===== src/rtl/regfile_sb.sv =====
// Register file with a pending-write scoreboard.
// After reset an INIT sweep writes zero into every register, one per cycle,
// then the block enters RUN. Reads are combinational with optional
// same-cycle write forwarding. A busy bit per register tracks
// issued-but-not-yet-written destinations.
// Interface timing: there is no valid/ready handshake. A write (i_we) or an
// issue (i_issue) is accepted on every rising edge where it is asserted while
// o_ready is high; while o_ready is low both are dropped, but i_flush is
// always accepted.
module regfile_sb #(
  parameter int DATA_WIDTH = 32,
  parameter int NUM_REGS   = 32,
  parameter int ZERO_REG   = 1,
  parameter int BYPASS     = 1,
  localparam int AW = (NUM_REGS > 1) ? $clog2(NUM_REGS) : 1
) (
  input  logic                  i_clk,
  input  logic                  i_rst_n,
  input  logic                  i_we,
  input  logic [AW-1:0]         i_rd_addr,
  input  logic [DATA_WIDTH-1:0] i_rd,
  input  logic [AW-1:0]         i_rs1_addr,
  input  logic [AW-1:0]         i_rs2_addr,
  output logic [DATA_WIDTH-1:0] o_rs1,
  output logic [DATA_WIDTH-1:0] o_rs2,
  input  logic                  i_issue,
  input  logic [AW-1:0]         i_issue_addr,
  input  logic                  i_flush,
  output logic                  o_rs1_busy,
  output logic                  o_rs2_busy,
  output logic                  o_ready,
  output logic                  o_dbg_state
);

  localparam logic [AW:0]   REG_LIMIT = (AW + 1)'(NUM_REGS);
  localparam logic [AW-1:0] LAST_IDX  = AW'(NUM_REGS - 1);

  typedef enum logic {S_INIT = 1'b0, S_RUN = 1'b1} state_t;

  state_t                state, state_next;
  logic [AW-1:0]         count, count_next;
  logic [DATA_WIDTH-1:0] regs [NUM_REGS];
  logic [NUM_REGS-1:0]   busy, busy_next;

  logic run;
  logic wr_en, iss_en;
  logic rs1_ok, rs2_ok, rs1_hit, rs2_hit;

  // An address is usable when it exists and is not the hardwired zero register.
  function automatic logic addr_ok(input logic [AW-1:0] a);
    return ({1'b0, a} < REG_LIMIT) && !((ZERO_REG != 0) && (a == '0));
  endfunction

  assign run         = (state == S_RUN);
  assign o_ready     = run;
  assign o_dbg_state = state;
  assign wr_en       = run && i_we && addr_ok(i_rd_addr);
  assign iss_en      = run && i_issue && addr_ok(i_issue_addr);

  // State and sweep counter; reset restarts the full sweep.
  always_ff @(posedge i_clk or negedge i_rst_n) begin
    if (!i_rst_n) begin
      state <= S_INIT;
      count <= '0;
    end else begin
      state <= state_next;
      count <= count_next;
    end
  end

  // Next-state: advance the sweep, leave INIT after the last register.
  always_comb begin
    state_next = state;
    count_next = count;
    if (state == S_INIT) begin
      count_next = count + 1'b1;
      if (count == LAST_IDX) begin
        state_next = S_RUN;
        count_next = '0;
      end
    end
  end

  // Storage has no reset; INIT clears one register per cycle.
  always_ff @(posedge i_clk) begin
    if (!run) begin
      regs[count] <= '0;
    end else if (wr_en) begin
      regs[i_rd_addr] <= i_rd;
    end
  end

  // Busy update: flush clears all, a write clears its bit, issue sets last so it wins.
  always_comb begin
    busy_next = busy;
    if (i_flush) busy_next = '0;
    if (wr_en)   busy_next[i_rd_addr] = 1'b0;
    if (iss_en)  busy_next[i_issue_addr] = 1'b1;
  end

  // Busy vector register.
  always_ff @(posedge i_clk or negedge i_rst_n) begin
    if (!i_rst_n) busy <= '0;
    else          busy <= busy_next;
  end

  assign rs1_ok  = addr_ok(i_rs1_addr);
  assign rs2_ok  = addr_ok(i_rs2_addr);
  assign rs1_hit = (BYPASS != 0) && wr_en && (i_rd_addr == i_rs1_addr);
  assign rs2_hit = (BYPASS != 0) && wr_en && (i_rd_addr == i_rs2_addr);

  assign o_rs1 = !(run && rs1_ok) ? '0 : (rs1_hit ? i_rd : regs[i_rs1_addr]);
  assign o_rs2 = !(run && rs2_ok) ? '0 : (rs2_hit ? i_rd : regs[i_rs2_addr]);

  assign o_rs1_busy = rs1_ok && busy[i_rs1_addr] && !rs1_hit;
  assign o_rs2_busy = rs2_ok && busy[i_rs2_addr] && !rs2_hit;

endmodule

===== config.mk =====
export PLATFORM = asap7
export DESIGN_NAME = regfile_sb
export DESIGN_NICKNAME = d
export VERILOG_FILES = /design/src/rtl/regfile_sb.sv
export SDC_FILE = /design/constraint.sdc
export NUM_CORES = 1
export LEC_CHECK = 0
export BUFFER_PORTS_ARGS = -buffer_cell BUFx4_ASAP7_75t_R
export CORE_ASPECT_RATIO = 0.7
export CORE_MARGIN = 2
export CORE_UTILIZATION = 60
export CORNER = WC
export DETAILED_ROUTE_END_ITERATION = 8
export PLACE_DENSITY = 0.79
export RECOVER_POWER = 50
export SLEW_MARGIN = 25
export SYNTH_ARGS = -nofsm -noshare
export SYNTH_HDL_FRONTEND = slang
export SYNTH_SLANG_ARGS = --single-unit

===== constraint.sdc =====
# times in ps, capacitances in fF
create_clock -name i_clk -period 710 [get_ports i_clk]
set_input_delay 0 -clock i_clk [delete_from_list [all_inputs] [get_ports i_clk]]
set_output_delay 0 -clock i_clk [all_outputs]
set_load 1 [all_outputs]

===== asap7_excerpts/config.mk =====
# From asap7/config.mk (excerpt)
# A value set with ?= is a default, which the design's own settings replace.
export DONT_USE_CELLS          = *x1p*_ASAP7* *xp*_ASAP7*
export DONT_USE_CELLS          += SDF* ICG*
export PLACE_DENSITY ?= 0.60
export MIN_ROUTING_LAYER       ?= M2
export MIN_CLK_ROUTING_LAYER   ?= M4
export MAX_ROUTING_LAYER       ?= M7

===== asap7_excerpts/tech.lef =====
# From asap7/lef/asap7_tech_1x_201209.lef (excerpt)
LAYER M2
  TYPE ROUTING ;
  DIRECTION HORIZONTAL ;
  WIDTH 0.018 ;
  PITCH 0.045 0.036 ;
END M2
LAYER M3
  TYPE ROUTING ;
  DIRECTION VERTICAL ;
  PITCH 0.036 ;
  WIDTH 0.018 ;
END M3
LAYER M4
  TYPE ROUTING ;
  DIRECTION HORIZONTAL ;
  PITCH 0.048 ;
  WIDTH 0.024 ;
END M4
LAYER M5
  TYPE ROUTING ;
  DIRECTION VERTICAL ;
  PITCH 0.048 ;
  WIDTH 0.024 ;
END M5
LAYER M6
  TYPE ROUTING ;
  DIRECTION HORIZONTAL ;
  PITCH 0.064 ;
  WIDTH 0.032 ;
END M6
LAYER M7
  TYPE ROUTING ;
  DIRECTION VERTICAL ;
  PITCH 0.064 ;
  WIDTH 0.032 ;
  TYPE ROUTING ;
  DIRECTION VERTICAL ;
END M7
# From asap7/lef/asap7sc7p5t_28_R_1x_220121a.lef (excerpt)
SITE asap7sc7p5t
  CLASS CORE ;
  SIZE 0.054 BY 0.270 ;
END asap7sc7p5t

===== asap7_excerpts/setRC.tcl =====
# From asap7/setRC.tcl (excerpt)
# kohm/um and fF/um, for estimates until the routed wires are extracted.
set_layer_rc -layer M2 -resistance 4.62311E-02 -capacitance 1.84542E-01
set_layer_rc -layer M3 -resistance 3.63251E-02 -capacitance 1.53955E-01
set_layer_rc -layer M4 -resistance 2.03083E-02 -capacitance 1.89434E-01
set_layer_rc -layer M5 -resistance 1.93005E-02 -capacitance 1.71593E-01
set_layer_rc -layer M6 -resistance 1.18619E-02 -capacitance 1.76146E-01
set_layer_rc -layer M7 -resistance 1.25311E-02 -capacitance 1.47030E-01
set_wire_rc -signal -resistance 3.23151E-02 -capacitance 1.73323E-01
set_wire_rc -clock -resistance 5.13971E-02 -capacitance 1.44549E-01

===== asap7_excerpts/cells.lib =====
/* An excerpt, not the whole library; the values are those that the flow read. It holds, for a
   selection of cell families, the type with the most total area after synthesis of run 1. Some
   cells of the worst setup path after layout of run 1 are included. Some of that path's arcs have
   their delay table, with only the index points near the path's slews and loads. Of an arc's
   conditions, only those that set its delay on the path are kept. Further tables are examples, with
   their first few index points only. Units and nominal conditions, the same in each file, are given
   once. Everything else is left out. */
/* asap7/lib/NLDM/asap7sc7p5t_AO_RVT_SS_nldm_211120.lib.gz */
library (asap7sc7p5t_AO_RVT_SS_nldm_211120) {
  delay_model : table_lookup;
  capacitive_load_unit (1,ff);
  leakage_power_unit : "1pW";
  time_unit : "1ps";
  voltage_unit : "1V";
  nom_temperature : 100;
  nom_voltage : 0.63;
  operating_conditions (PVT_0P63V_100C) {
    process : 1;
    temperature : 100;
    voltage : 0.63;
  }
  lu_table_template (delay_template_7x7_x1) {
    variable_1 : input_net_transition;
    variable_2 : total_output_net_capacitance;
  }
  cell (AO21x1_ASAP7_75t_R) {
    area : 0.08748;
    leakage_power () {
      value : 1595.57;
    }
    pin (Y) {
      direction : output;
      function : "(A1 * A2) + (B)";
      timing () {
        related_pin : "A2";
        timing_sense : positive_unate;
        timing_type : combinational;
        cell_rise (delay_template_7x7_x1) {
          index_1 ("20, 40");
          index_2 ("11.52, 23.04");
          values ( \
            "99.4946, 173.092", \
            "105.252, 178.875" \
          );
        }
      }
      timing () {
        related_pin : "B";
        timing_sense : positive_unate;
        timing_type : combinational;
        when : "(!A1 * A2)";
        cell_rise (delay_template_7x7_x1) {
          index_1 ("10, 20");
          index_2 ("0.72, 1.44");
          values ( \
            "21.4816, 26.4092", \
            "25.0036, 29.9268" \
          );
        }
      }
    }
    pin (A1) {
      direction : input;
      capacitance : 0.514506;
    }
    pin (A2) {
      direction : input;
      capacitance : 0.528252;
    }
    pin (B) {
      direction : input;
      capacitance : 0.529141;
    }
  }
}
/* asap7/lib/NLDM/asap7sc7p5t_INVBUF_RVT_SS_nldm_220122.lib.gz */
library (asap7sc7p5t_INVBUF_RVT_SS_nldm_211120) {
  lu_table_template (delay_template_7x7_x1) {
    variable_1 : input_net_transition;
    variable_2 : total_output_net_capacitance;
  }
  cell (BUFx2_ASAP7_75t_R) {
    area : 0.0729;
    pin (Y) {
      direction : output;
      function : "A";
      timing () {
        related_pin : "A";
        timing_sense : positive_unate;
        timing_type : combinational;
        cell_rise (delay_template_7x7_x1) {
          index_1 ("20, 40, 80, 160, 320");
          index_2 ("1.44, 2.88, 5.76, 11.52, 23.04, 46.08");
          values ( \
            "29.897, 35.1704, 44.8399, 63.53, 100.531, 174.337", \
            "36.702, 41.9959, 51.6744, 70.2806, 107.291, 181.112", \
            "46.8935, 52.3365, 62.1418, 80.8792, 117.768, 191.583", \
            "60.9308, 66.7068, 76.5867, 95.437, 132.318, 205.994", \
            "79.8397, 86.3696, 96.8407, 115.442, 152.355, 226.391" \
          );
        }
      }
    }
    pin (A) {
      direction : input;
      capacitance : 0.5065;
    }
  }
  cell (INVx1_ASAP7_75t_R) {
    area : 0.04374;
    pin (Y) {
      direction : output;
      function : "!A";
      timing () {
        related_pin : "A";
        timing_sense : negative_unate;
        timing_type : combinational;
        cell_rise (delay_template_7x7_x1) {
          index_1 ("40, 80, 160");
          index_2 ("1.44, 2.88");
          values ( \
            "26.8262, 36.9058", \
            "36.0015, 49.924", \
            "47.861, 67.3146" \
          );
        }
      }
    }
    pin (A) {
      direction : input;
      capacitance : 0.578766;
    }
  }
}
/* asap7/lib/NLDM/asap7sc7p5t_SEQ_RVT_SS_nldm_220123.lib */
library (asap7sc7p5t_SEQ_RVT_SS_nldm_220123) {
  lu_table_template (delay_template_7x7) {
    variable_1 : input_net_transition;
    variable_2 : total_output_net_capacitance;
  }
  power_lut_template (passive_power_template_7x1) {
    variable_1 : input_transition_time;
  }
  cell (DFFASRHQNx1_ASAP7_75t_R) {
    area : 0.37908;
    pin (QN) {
      direction : output;
      function : "IQN";
      timing () {
        related_pin : "CLK";
        timing_sense : non_unate;
        timing_type : rising_edge;
        cell_fall (delay_template_7x7) {
          index_1 ("20, 40");
          index_2 ("5.76, 11.52");
          values ( \
            "129.978, 162.66", \
            "136.878, 169.595" \
          );
        }
      }
    }
    pin (CLK) {
      direction : input;
      capacitance : 0.433982;
    }
    pin (D) {
      direction : input;
      capacitance : 0.527811;
    }
    pin (RESETN) {
      direction : input;
      capacitance : 0.704025;
    }
    pin (SETN) {
      direction : input;
      capacitance : 1.02641;
    }
    ff (IQN,IQNN) {
      clear : "!SETN";
      clocked_on : "CLK";
      next_state : "!D";
      preset : "!RESETN";
    }
  }
  cell (DFFHQNx1_ASAP7_75t_R) {
    area : 0.2916;
    leakage_power () {
      value : 3148.24;
    }
    pin (QN) {
      direction : output;
      function : "IQN";
    }
    pin (CLK) {
      direction : input;
      capacitance : 0.446638;
      internal_power () {
        when : "(!D * !QN)";
        fall_power (passive_power_template_7x1) {
          index_1 ("5, 10, 20");
          values ( \
            "0.451302, 0.449199, 0.445102" \
          );
        }
      }
    }
    pin (D) {
      direction : input;
      capacitance : 0.524726;
    }
    ff (IQN,IQNN) {
      clocked_on : "CLK";
      next_state : "!D";
    }
  }
}
/* asap7/lib/NLDM/asap7sc7p5t_SIMPLE_RVT_SS_nldm_211120.lib.gz */
library (asap7sc7p5t_SIMPLE_RVT_SS_nldm_211120) {
  lu_table_template (delay_template_7x7_x1) {
    variable_1 : input_net_transition;
    variable_2 : total_output_net_capacitance;
  }
  power_lut_template (power_template_7x7_x1) {
    variable_1 : input_transition_time;
    variable_2 : total_output_net_capacitance;
  }
  cell (AND2x2_ASAP7_75t_R) {
    area : 0.08748;
    pin (Y) {
      direction : output;
      function : "(A * B)";
      timing () {
        related_pin : "B";
        timing_sense : positive_unate;
        timing_type : combinational;
        cell_rise (delay_template_7x7_x1) {
          index_1 ("20, 40, 80, 160");
          index_2 ("1.44, 2.88, 5.76");
          values ( \
            "32.8624, 38.5289, 48.544", \
            "39.1545, 44.7979, 54.791", \
            "48.3686, 54.1786, 64.3634", \
            "61.0362, 67.081, 77.093" \
          );
        }
      }
    }
    pin (A) {
      direction : input;
      capacitance : 0.447496;
    }
    pin (B) {
      direction : input;
      capacitance : 0.490388;
    }
  }
  cell (AND4x1_ASAP7_75t_R) {
    area : 0.10206;
    pin (Y) {
      direction : output;
      function : "(A * B * C * D)";
      timing () {
        related_pin : "D";
        timing_sense : positive_unate;
        timing_type : combinational;
        cell_rise (delay_template_7x7_x1) {
          index_1 ("160, 320");
          index_2 ("0.72, 1.44");
          values ( \
            "63.6365, 70.4757", \
            "76.2122, 83.6439" \
          );
        }
      }
    }
    pin (A) {
      direction : input;
      capacitance : 0.553061;
    }
    pin (B) {
      direction : input;
      capacitance : 0.510941;
    }
    pin (C) {
      direction : input;
      capacitance : 0.507309;
    }
    pin (D) {
      direction : input;
      capacitance : 0.526481;
    }
  }
  cell (NAND2x1_ASAP7_75t_R) {
    area : 0.08748;
    leakage_power () {
      value : 1019.9;
    }
    pin (Y) {
      direction : output;
      function : "(!A) + (!B)";
      internal_power () {
        related_pin : "B";
        rise_power (power_template_7x7_x1) {
          index_1 ("5, 10, 20");
          index_2 ("0.72, 1.44, 2.88");
          values ( \
            "0.154834, 0.159677, 0.1632", \
            "0.148475, 0.154539, 0.158739", \
            "0.143537, 0.146808, 0.152931" \
          );
        }
      }
    }
    pin (A) {
      direction : input;
      capacitance : 0.924899;
    }
    pin (B) {
      direction : input;
      capacitance : 0.924444;
    }
  }
}

# Word level (Yosys, flattened, before mapping)
# Memory sizes are Yosys's and may differ from the RTL's.
# Cells that the tools add are included.
[classes]
n_addsub = 1
n_lt_le_gt_ge = 6
n_eq_ne = 3
n_mux = 25
bitwise_logic = 3
n_reduce_logical = 25
[ops]
columns = ["operator", "count"]
rows = [
  ["$mux W32", 8],
  ["$and A32 B32 Y32", 1],
  ["$not A32 Y32", 1],
  ["$or A32 B32 Y32", 1],
  ["$reduce_or A32 Y1", 1],
  ["$lt A5 B6 Y1 const B", 4],
  ["$logic_not A5 Y1", 4],
  ["$logic_and A1 B1 Y1", 14],
  ["$mux W1", 11],
  ["$bmux W1 S5", 2],
  ["$demux W1 S5", 2],
  ["$eq A5 B5 Y1", 2],
  ["$ge A5 B1 Y1 const B", 2],
  ["$mux W5", 2],
  ["$logic_not A1 Y1", 6],
  ["$add A5 B1 Y5 const B", 1],
  ["$eq A5 B5 Y1 const B", 1],
]
[word_totals]
register_bits = 38
ram_bits = 1024
input_bits = 57
out_inout_bits = 68
elab_cells = 67
memories = 1
[memory_table]
columns = ["memory", "depth", "width", "read_ports", "rd_clocked_by_memory_dff", "write_ports", "line_no", "rtl"]
rows = [
  ["regs", 32, 32, 2, 0, 1, "42", "logic [DATA_WIDTH-1:0] regs [NUM_REGS];"],
]

# Logic depth before layout (Yosys ltp)
# Gate-level depths: netlist of run 1.
[logic_depth]
ltp_word = 9
ltp_mapped = 11
ltp_nobuf = 6

# Least setup slack after synthesis of run 1
# No wires, ideal clock.
[synth_path]
path_type = "reg-to-reg"
from = "register state (netlist: o_dbg_state)"
to = "memory regs[6][28]"
setup_time_ps = 28.3
t_arrival_ps = 494.4
required_time_ps = 681.7
path_slack_ps = 187.3
path_stages_with_launch = 11
path_buffers = 4
synth_period_minus_slack_ps = 522.7
path_cell_list = "DFFASRHQNx1 > BUFx3 > INVx1 > BUFx3 > AND5x1 > AO21x1 > BUFx3 > NAND2x1 > BUFx2 > NAND2x1 > OA21x2"
[synth_between]
elab_chain_len = 7
word_cells_on_any_way = 10
cone_classes = "7 x mux; 3 x reduce/logical"
[synth_lines]
columns = ["item", "line_no", "rtl"]
rows = [
  ["from (decl)", "40", "state_t state, state_next;"],
  ["from (signal assigned)", "66", "state <= state_next;"],
  ["$logic_and A1 B1 Y1 (2 in series)", "57", "assign wr_en = run && i_we && addr_ok(i_rd_addr);"],
  ["$mux W1", "88", "end else if (wr_en) begin"],
  ["$mux W1", "86", "if (!run) begin"],
  ["$mux W1 (not written as such)", "89", "regs[i_rd_addr] <= i_rd;"],
  ["$reduce_or A32 Y1 (no source line)", "--", ""],
  ["$mux W32 (no source line) (tied with other cells)", "--", ""],
  ["to (decl)", "42", ""],
]
# Several ways; a longest one is shown, not always the timed one.

# Final worst setup path of run 1
[layout_path]
from = "register count[0]"
to = "memory regs[27][10]"
[layout_between]
elab_chain_len = 1
[layout_lines]
columns = ["item", "line_no", "rtl"]
rows = [
  ["from (decl)", "41", "logic [AW-1:0] count, count_next;"],
  ["from (signal assigned)", "67", "count <= count_next;"],
  ["$mux W5 (no source line)", "--", ""],
]
# Every way passes these cells.

# Use of the excerpt's cells after synthesis of run 1
[synth_cells_by_type]
columns = ["cell", "count", "area_um2"]
rows = [
  ["DFFHQNx1", 1024, 298.598],
  ["NAND2x1", 1222, 106.901],
  ["AO21x1", 1091, 95.441],
  ["BUFx2", 671, 48.916],
  ["INVx1", 591, 25.850],
  ["AND4x1", 217, 22.147],
  ["DFFASRHQNx1", 38, 14.405],
  ["AND2x2", 121, 10.585],
  ["other types (24)", 2599, 270.415],
  ["total", 7574, 893.258],
]

# Worst setup path after layout of run 1, arc by arc
# Extracted parasitics: loads include the wires, and delays are computed at the effective capacitance, not at the whole load.
[layout_launch]
path_type = "reg-to-reg"
launch_clk_at_ps = 133.2
[layout_path_arcs]
columns = ["cell", "arc", "edges", "input_wire_delay_ps", "input_slew_ps", "fanout", "load_fF", "arc_delay_ps", "t_out_ps"]
rows = [
  ["DFFASRHQNx1", "CLK -> QN", "rise -> fall", 0.0, 22.6, 8, 7.02, 137.2, 270.4],
  ["INVx1", "A -> Y", "fall -> rise", 1.6, 102.7, 3, 2.28, 48.3, 320.3],
  ["AND2x2", "B -> Y", "rise -> rise", 0.1, 59.8, 3, 2.71, 48.7, 369.1],
  ["AO21x1", "A2 -> Y", "rise -> rise", 0.1, 28.6, 12, 15.78, 123.6, 492.8],
  ["BUFx2", "A -> Y", "rise -> rise", 2.9, 246.4, 33, 36.21, 175.6, 671.3],
  ["AND4x1", "D -> Y", "rise -> rise", 18.7, 291.3, 1, 0.59, 72.7, 762.7],
  ["BUFx2", "A -> Y", "rise -> rise", 0.0, 28.3, 1, 0.68, 29.9, 792.6],
  ["AO21x1", "B -> Y", "rise -> rise", 0.1, 11.7, 1, 0.57, 21.0, 813.7],
]
[layout_capture]
t_arrival_ps = 813.8
required_time_ps = 818.4
path_slack_ps = 4.6

==> results of run 1 <==
final timing paths:
| check | to | slack (ps) | depth (start not counted) | start |
|---|---|---|---|---|
| hold reg to reg | regs[0][20] | 81 | 1 | regs[0][20] |
| min in group asynchronous | busy[22] | 88 | 8 | i_rst_n |
| setup reg to reg | regs[27][10] | 5 | 7 | count[0] |
| max in group asynchronous | busy[26] | 554 | 8 | i_rst_n |
| hold / removal | regs[27][13] | 16 | 5 | i_rd[13] |
| setup / recovery | regs[27][10] | 5 | 7 | count[0] |
cell families (layout without fill, tap and decap cells):
| kind of cell | after synthesis | in the layout | synth area share |
|---|---|---|---|
| compound gates | 2466 | 2466 | 0.280 |
| flops | 1062 | 1062 | 0.350 |
| other cells | 1 | 38 | 0.0000490 |
| simple gates | 2652 | 2652 | 0.268 |
| buf+inv | 1379 | 1245 | 0.0991 |
| xor+xnor | 14 | 14 | 0.00251 |
through the flow:
step           utilization  power [W]  cell area, sq um  hold slack (ps)
2_1_floorplan            -    0.00215               895            -28.2
3_3_place_gp         0.598    0.00225               878             27.0
3_5_place_dp         0.598    0.00226               878             28.2
4_1_cts              0.628    0.00345               922           0.0459
5_1_grt              0.630    0.00353               924             11.0
6_report             0.630    0.00348               924             16.3
worst max-delay path: stages, from the launching register on:
cell         delay (ps)
DFFASRHQNx1         137
INVx1                48
AND2x2               49
AO21x1              124
BUFx2               176
AND4x1               73
BUFx2                30
AO21x1               21
per-layer routing:
layer,vias to the layer above,share of wire,wire [um],track usage
M4,802,0.22,5810,0.0831
M6,2,0.0028,74,0
M2,38735,0.31,8120,0.392
M7,-,0.000038,1,0
M5,72,0.026,701,0.0257
M3,8014,0.45,11900,0.318
M1,25561,-,-,-
placed cells by master, fill, tap and decap left out, types with 37 or more instances in the layout:
master / Yosys / final
DFFHQNx1: 1024 / 1024
BUFx2: 671 / 291
NOR2x1: 647 / 647
BUFx4: 0 / 122
BUFx6f: 9 / 48
OA21x2: 505 / 505
AND3x1: 138 / 138
OR4x1: 245 / 245
AND2x2: 121 / 121
AND4x1: 217 / 217
AOI21x1: 38 / 38
INVx1: 591 / 588
BUFx3: 80 / 37
NAND2x1: 1222 / 1222
TIEHIx1: 1 / 38
AO21x1: 1091 / 1090
OA211x2: 741 / 741
AO32x1: 45 / 45
BUFx24: 0 / 54
OR3x1: 49 / 49
DFFASRHQNx1: 38 / 38
repair_timing:
action	in CTS	in global routing
hold buffers	169	0
setup endpoints to repair	38	27
hold endpoints to repair	374	0
layout make-up:
cell class	count	area share
Multi-Input combinational cell	5132	0.532
Sequential cell	1062	0.339
Timing Repair Buffer	550	0.0567
Clock buffer	78	0.0303
Inverter	591	0.0281
Tap cell	296	0.00934
Clock inverter	26	0.00304
Tie cell	38	0.00180
power breakdown:
part / switching, W / internal (W)
Sequential: 0.0000893 / 0.00152
Combinational: 0.000317 / 0.000312
Clock: 0.000518 / 0.000710
registers in the layout (all words and copies together), names as in the netlist:
signal	cells
busy	32
count	5
o_dbg_state	1
regs	1024
==> flow_metrics.tcl, run 1 <==
set metrics [dict create \
    status "finished with violations" \
    violations "max-slew violations" \
    final_max_slew_viol_count 104 \
    die-area_sq_mm 0.00182 \
    multi_input_area_sq_um 492 \
    path_clk_slew_ps 25 \
    synthCells 7574 \
    cts_sinks 1062 \
    grt_max_degree 83 \
    drc 0 \
    regArea_sq_um 313 \
    grt_pass1_wl_um 37600 \
    first_global_vias 59967 \
    yosysMostFrequentCell "NAND2x1" \
    cts_root_buf "BUFx16f" \
    dp_hpwl_um 16600 \
    p_leak_nw 12200 \
    gp_congestion 0.618 \
    setup_viol 0 \
    cts-htree-levels 2 \
    drt-pass1-iter-count 5 \
    clk_path_buf_depth 3 \
    worst-endpoint-arrival_ps 814 \
    n_antenna_cell 0 \
    fin_cells 7773 \
    synth.cell_area_sq_um 893 \
    start_util 0.609 \
    rows 118 \
    drtIter0Drc 2449 \
    required_ps 818 \
    p_per_area_mw_per_mm2 3760 \
    core-area_sq_mm 0.00147 \
    cts_tree "done" \
    ys_seq_area_frac 0.350 \
    synth_top_area_cell "DFFHQNx1" \
    crit_type "reg -> reg" \
    syn_avg_cell_area_sq_um 0.118 \
    tns_ps 0 \
    ir_worst_vdd_v 0.00277 \
    cts_post_setup_buffers_inserted 0 \
    async_flop_share 0.0358 \
    portBuffers 124 \
    hp-class "in -> reg" \
    drive_gt1_frac 0.275 \
    pin_count 125 \
    ys_ff_latch 1062 \
    vias_per_cell 9.42 \
    grt_overflow_total 0 \
    cp-start-kind "flop" \
    synth_area_leaders "DFFHQNx1 33%, NAND2x1 12%, AO21x1 11%, OA211x2 9.7%, NOR2x1 6.3%" \
    vias 73186 \
    slew_headroom -0.411 \
    worstMarginPinSlew_ps 451 \
    ant_nets 0 \
    pre_cts_ws_ps 46.7 \
    critPathCaptureType "flop" \
    yosys.area.top_type_share 0.334 \
    grt_usage 0.167 \
    rsz0062_at_grt "no" \
    wl_per_cell_um 3.42 \
    yosys_warnings 1 \
    place_inst 7485 \
    clk_latency_ps 133 \
    wl_um 26600 \
    synth_cell_type_count 32 \
    ys.flop_type "DFFHQNx1" \
    synthTopCellsByCount "1,222 x NAND2x1, 1,091 x AO21x1, 1,024 x DFFHQNx1" \
    setup_ws_ps 4.65 \
    drv_cap 0 \
    period_minus_slack_ps 705 \
    skew_ps 13.2 \
    hold_viol_final 0 \
    crit_fanout 33 \
    fmax_mhz 1420 \
    fillers 7567 \
    nets 7487 \
    area_growth_pct 3.46 \
    fin_crit_sh 0.993 \
    die_w_um 50.1 \
    numCtsBuffers 55 \
    die_h_um 36.3 \
]
Note: power is estimated with default switching activity, not from simulation.
==> run 2: changes to the inputs <==
--- a/config.mk
+++ b/config.mk
@@ -5,6 +5,7 @@
 export SDC_FILE = /design/constraint.sdc
 export NUM_CORES = 1
 export LEC_CHECK = 0
+export ABC_AREA = 1
 export BUFFER_PORTS_ARGS = -buffer_cell BUFx4_ASAP7_75t_R
 export CORE_ASPECT_RATIO = 0.7
 export CORE_MARGIN = 2
==> flow_metrics.tcl, run 2 <==
set metrics [dict create \
    yosys_warnings 1 \
    rows 133 \
    cts_sinks 1062 \
    cts_tree "done" \
    syn_avg_cell_area_sq_um 0.123 \
    first_global_vias 74015 \
    ys_ff_latch 1062 \
    synth_cell_type_count 39 \
    drive_gt1_frac 0.109 \
    critPathCaptureType "primary output" \
    numCtsBuffers 57 \
    design_area_sq_mm 0.00116 \
    crit_fanout 44 \
    die_w_um 55.7 \
    p_leak_nw 13800 \
    portBuffers 124 \
    fin_crit_sh 0.993 \
    drtIter0Drc 1358 \
    final_max_slew_viol_count 0 \
    drv_cap 0 \
    yosys.area.top_type_share 0.339 \
    wl_per_cell_um 3.36 \
    fmax_mhz 1420 \
    synth.cell_area_sq_mm 0.00112 \
    period_minus_slack_ps 705 \
    cts_root_buf "BUFx16f" \
    ir_worst_vdd_v 0.00225 \
    critical_path_buf_inv_count 4 \
    pin_count 125 \
    area_growth_pct 3.50 \
    rsz0062_at_grt "no" \
    r2r_start "o_dbg_state" \
    clk_latency_ps 139 \
    slowest_delay_ps 193 \
    cp_top_family "buffers and inverters" \
    status "completed" \
    path_clk_slew_ps 22 \
    largest_reg_flops 1024 \
    grt_pass1_wl_um 46000 \
    p_per_area_mw_per_mm2 3180 \
    ys.flop_type "DFFHQNx1" \
    grt_usage 0.165 \
    grt_max_degree 66 \
    top_regs "regs x1024, busy x32, count x5" \
    crit_chain "BUFx6f, INVx3, BUFx2, OA21x2, AOI21x1, NAND2x1, AOI21x1, NAND2x1, NAND2x1, AOI21x1, BUFx4" \
    skew_ps 18.7 \
    largest-register "regs" \
    async_flop_share 0.0358 \
    drc 0 \
    crit_type "in -> out" \
    placed_area_sq_mm 0.00111 \
    required_ps 710 \
    setup_viol 0 \
    drt-pass1-iter-count 4 \
    slowest_stage "INVx3" \
    nets 9026 \
    die_h_um 40.2 \
    vias 86042 \
    worst-endpoint-arrival_ps 705 \
    yosysMostFrequentCell "OAI21x1" \
    clk_path_buf_depth 3 \
    slew_headroom 0.0393 \
    ant_nets 0 \
    layout_commonest_cell "OAI21x1" \
    grt_overflow_total 0 \
    dp_hpwl_um 20700 \
    vias_per_cell 9.14 \
    cp-start-kind "input pin" \
    critPathLaunch "i_rs1_addr[0]" \
    tns_ps 0 \
    synth_area_leaders "OAI21x1 34%, DFFHQNx1 27%, NOR2x1 12%, AOI211x1 7.2%, BUFx2 4.2%" \
    worstMarginPinSlew_ps 307 \
    synthCells 9079 \
    synthTopCellsByCount "3,258 x OAI21x1, 1,531 x NOR2x1, 1,046 x INVx1" \
    fillers 8924 \
    cts-htree-levels 2 \
    hold_viol_final 0 \
    layout_common_cells "3,258 x OAI21x1, 1,531 x NOR2x1, 1,037 x INVx1" \
    core-area_sq_mm 0.00185 \
    synth_top_area_cell "OAI21x1" \
    hp-class "in -> reg" \
    gp_congestion 0.601 \
    n_antenna_cell 0 \
    wl_um 31700 \
    hold_start "i_rd[8]" \
    die-area_sq_mm 0.00224 \
    ys_seq_area_frac 0.279 \
    start_util 0.605 \
]
## run 2: changes by cell type in the layout (fill, tap and decap cells not counted), moves of 66 or more
cell and change:
AO21x1 -1012, BUFx3 +66, OR4x1 -244, AOI211x1 +463
INVx1 +449, NOR2x1 +884, AOI21x1 +242, NAND2x1 -1021
OAI21x1 +3257, OA211x2 -741, OA21x2 -433, AND3x1 -116
AND2x2 -103, AND4x1 -211
## run 2: worst paths after layout
| path | to | slack [ps] | depth (start not counted) |
|---|---|---|---|
| max | o_rs1[29] | 5 | 11 |
| min | regs[17][8] | 8 | 6 |
| max reg2reg | regs[26][3] | 6 | 9 |
| min reg2reg | regs[0][25] | 90 | 1 |
| max in group asynchronous | busy[26] | 552 | 8 |
| min in group asynchronous | count[3] | 84 | 8 |
## run 2: routing by layer
layer  up-vias  wire length, um  share of wire  GRT usage
M1       29810                -              -          -
M2       47478            10100           0.32      0.396
M3        8197            14800           0.47      0.323
M4         545             6160           0.19     0.0646
M5          12              672          0.021     0.0216
M6           0                9        0.00028  0.0000272
M7           -                0              0  0.0000247
## run 2: cells by family after synthesis
kind of cell	synth area share
xor+xnor	0.00200
compound gates	0.455
other cells	0.0000390
buf+inv	0.113
simple gates	0.151
flops	0.279
## run 2: power breakdown
group	switching, W	internal (W)	total (W)
Sequential	0.0000622	0.00150	0.00156
Combinational	0.000546	0.000269	0.000826
Clock	0.000521	0.000784	0.00131
## run 2: layout make-up
type | count | area (sq um) | area share
Tie cell | 38 | 1.66 | 0.00143
Clock buffer | 96 | 31.8 | 0.0274
Inverter | 1053 | 46.6 | 0.0402
Tap cell | 401 | 11.7 | 0.0101
Multi-Input combinational cell | 6055 | 681 | 0.587
Timing Repair Buffer | 702 | 73.9 | 0.0637
Clock inverter | 11 | 0.948 | 0.000817
Sequential cell | 1062 | 313 | 0.270
## run 2: timing repair
item                                    in CTS  in global routing
endpoints found under the hold margin      198                121
endpoints found under the setup margin      44                  4
gates cloned                                 0                  0
hold buffers                                92                 22
setup buffers                                1                  0
pin swaps                                    0                  0
## run 2: worst register-to-register path: stages (launching register included)
cell         delay, ps
DFFASRHQNx1        114
INVx5               30
AND3x1              60
INVx1               42
OAI21x1             56
BUFx2               92
NOR3x1              80
NAND2x2             97
BUFx5               84
OAI21x1             24
## run 2: stage by stage
stage / total power, W / cells / setup slack [ps] / hold WS (ps) / utilization
floorplan: 0.00227 / 9116 / 167 / -28.2 / -
global placement: 0.00239 / 9157 / 57.3 / 35.6 / 0.600
detailed placement: 0.00240 / 9161 / 51.7 / 35.7 / 0.601
CTS: 0.00366 / 9361 / 9.83 / 0.446 / 0.622
global route: 0.00376 / 9418 / 1.75 / 1.70 / 0.627
finish: 0.00369 / 9418 / 5.30 / 8.36 / 0.627
==> run 3: changes to the inputs <==
==> constraint.sdc (replaced) <==
# times in ps, capacitances in fF
create_clock -name i_clk -period 840 [get_ports i_clk]
set_input_delay 0 -clock i_clk [delete_from_list [all_inputs] [get_ports i_clk]]
set_output_delay 0 -clock i_clk [all_outputs]
set_load 1 [all_outputs]
==> flow_metrics.tcl, run 3 (synthesis gave the netlist of run 2 again) <==
set metrics [dict create \
    pin_count 125 \
    status "finished with violations" \
    power.net_switching_w 0.000957 \
    portBuffers 124 \
    dr_wl_m3_um 14500 \
    cts-htree-levels 2 \
    combPwrFrac 0.221 \
    area_growth_pct 2.68 \
    vias 84827 \
    crit_chain "BUFx12, INVx2, AND4x1, NOR2x1, BUFx2, BUFx2, OAI21x1, AOI21x1, BUFx4" \
    pwr-share-seq 0.422 \
    slew_headroom -0.289 \
    wl_um 31300 \
    pre_cts_ws_ps 108 \
    numCtsBuffers 57 \
    drv_cap 0 \
    gp_congestion 0.602 \
    path_clk_slew_ps 23 \
    fin_crit_sh 0.961 \
    violations "max-slew violations" \
    grt_overflow_total 0 \
    core-area_sq_mm 0.00185 \
    hp-class "in -> reg" \
    worstRegToRegCells 12 \
    placed_area_sq_mm 0.00110 \
    drt-pass1-iter-count 7 \
    fmax_mhz 1240 \
    critical_path_depth 9 \
    cp_common_cell "BUFx2" \
    grt_max_degree 69 \
    final_max_slew_viol_count 368 \
    p_per_area_mw_per_mm2 2720 \
    drive_gt1_frac 0.0976 \
    intPower_w 0.00216 \
    wl_m4_um 5950 \
    die_h_um 40.2 \
    crit_type "in -> out" \
    hold_buffers 86 \
    vias_per_cell 9.10 \
    cp_top_family "buffers and inverters" \
    design_area_sq_mm 0.00115 \
    cts_sinks 1062 \
    die_w_um 55.7 \
    drc 0 \
    period_minus_slack_ps 807 \
    fin_cells 9318 \
    setup_viol 0 \
    cts_root_buf "BUFx16f" \
    nets 8925 \
    worstMarginPinSlew_ps 412 \
    drt-m2-wl_um 10000 \
    dp_hpwl_um 19900 \
    die-area_sq_mm 0.00224 \
    top_regs "regs x1024, busy x32, count x5" \
    cp-start-kind "input pin" \
    cts_tree "done" \
    p_leak_nw 13700 \
    clk_latency_ps 139 \
    regArea_sq_um 313 \
    drtIter0Drc 1312 \
    crit_fanout 40 \
    ant_nets 0 \
    critPathCaptureType "primary output" \
    layout_common_cells "3,258 x OAI21x1, 1,532 x NOR2x1, 1,037 x INVx1" \
    worst-endpoint-arrival_ps 807 \
    first_global_vias 73550 \
    place_inst 9074 \
    tns_ps 0 \
    slowest_stage "INVx2" \
    grt_usage 0.163 \
    fillers 8992 \
    clk_path_buf_depth 3 \
    multi_input_area_sq_um 680 \
    hold_viol_final 0 \
    rows 133 \
    setup_ws_ps 32.5 \
    skew_ps 16.3 \
    hold_depth 4 \
    start_util 0.605 \
    grt_pass1_wl_um 45400 \
    final_util 0.622 \
    ir_worst_vdd_v 0.00205 \
    clockPowerShare 0.357 \
    layout_commonest_cell "OAI21x1" \
    cts_post_setup_buffers_inserted 0 \
    rsz0062_at_grt "no" \
    wl_per_cell_um 3.35 \
    critical_path_buf_inv_count 5 \
    n_antenna_cell 0 \
    netSwitchingFraction 0.306 \
    largest-register "regs" \
    largest_reg_flops 1024 \
    required_ps 840 \
    slowest_delay_ps 195 \
]
-- run 3: worst register-to-register path, delay by kind of cell (launching register included) --
family | cells | stage delay [ps]
DFF | 1 | 115
and+or+nand+nor | 5 | 285
buffers and inverters | 5 | 327
AOI/OAI and AO/OA | 2 | 58
-- run 3: stage by stage --
stage,total power [W],hold WS [ps]
floorplan,0.00192,-28.2
global placement,0.00201,37.1
detailed placement,0.00203,37.0
CTS,0.00310,0.315
global route,0.00318,2.73
finish,0.00313,11.2
-- run 3: power by group through the flow --
stage	clock, W	sequential (W)	combinational (W)
global route	0.00114	0.00132	0.000715
CTS	0.00111	0.00132	0.000674
floorplan	0	0.00135	0.000564
global placement	0	0.00136	0.000657
finish	0.00112	0.00132	0.000690
detailed placement	0	0.00136	0.000668
-- run 3: layout make-up --
class | instances | area share
inverter | 1053 | 0.0405
clock buffer | 90 | 0.0274
tie | 38 | 0.00144
tap | 401 | 0.0102
sequential | 1062 | 0.272
timing repair buffer | 601 | 0.0561
multi-input combinational | 6055 | 0.591
clock inverter | 18 | 0.00163
-- run 3: worst paths after layout --
path | slack, ps | to | start
max in group asynchronous | 682 | busy[1] | i_rst_n
worst min-delay path | 11 | regs[22][2] | i_rd[2]
min in group asynchronous | 81 | count[2] | i_rst_n
worst max register to register | 33 | regs[31][7] | o_dbg_state
worst min register to register | 92 | regs[0][23] | regs[0][23]
worst max-delay path | 33 | o_rs2[3] | i_rs2_addr[0]
-- run 3: routing by layer --
metal | GRT usage | part of all wire
M5 | 0.0262 | 0.025
M3 | 0.316 | 0.46
M2 | 0.391 | 0.32
M6 | 0 | 0.00054
M7 | 0 | 0.000064
M4 | 0.0628 | 0.19
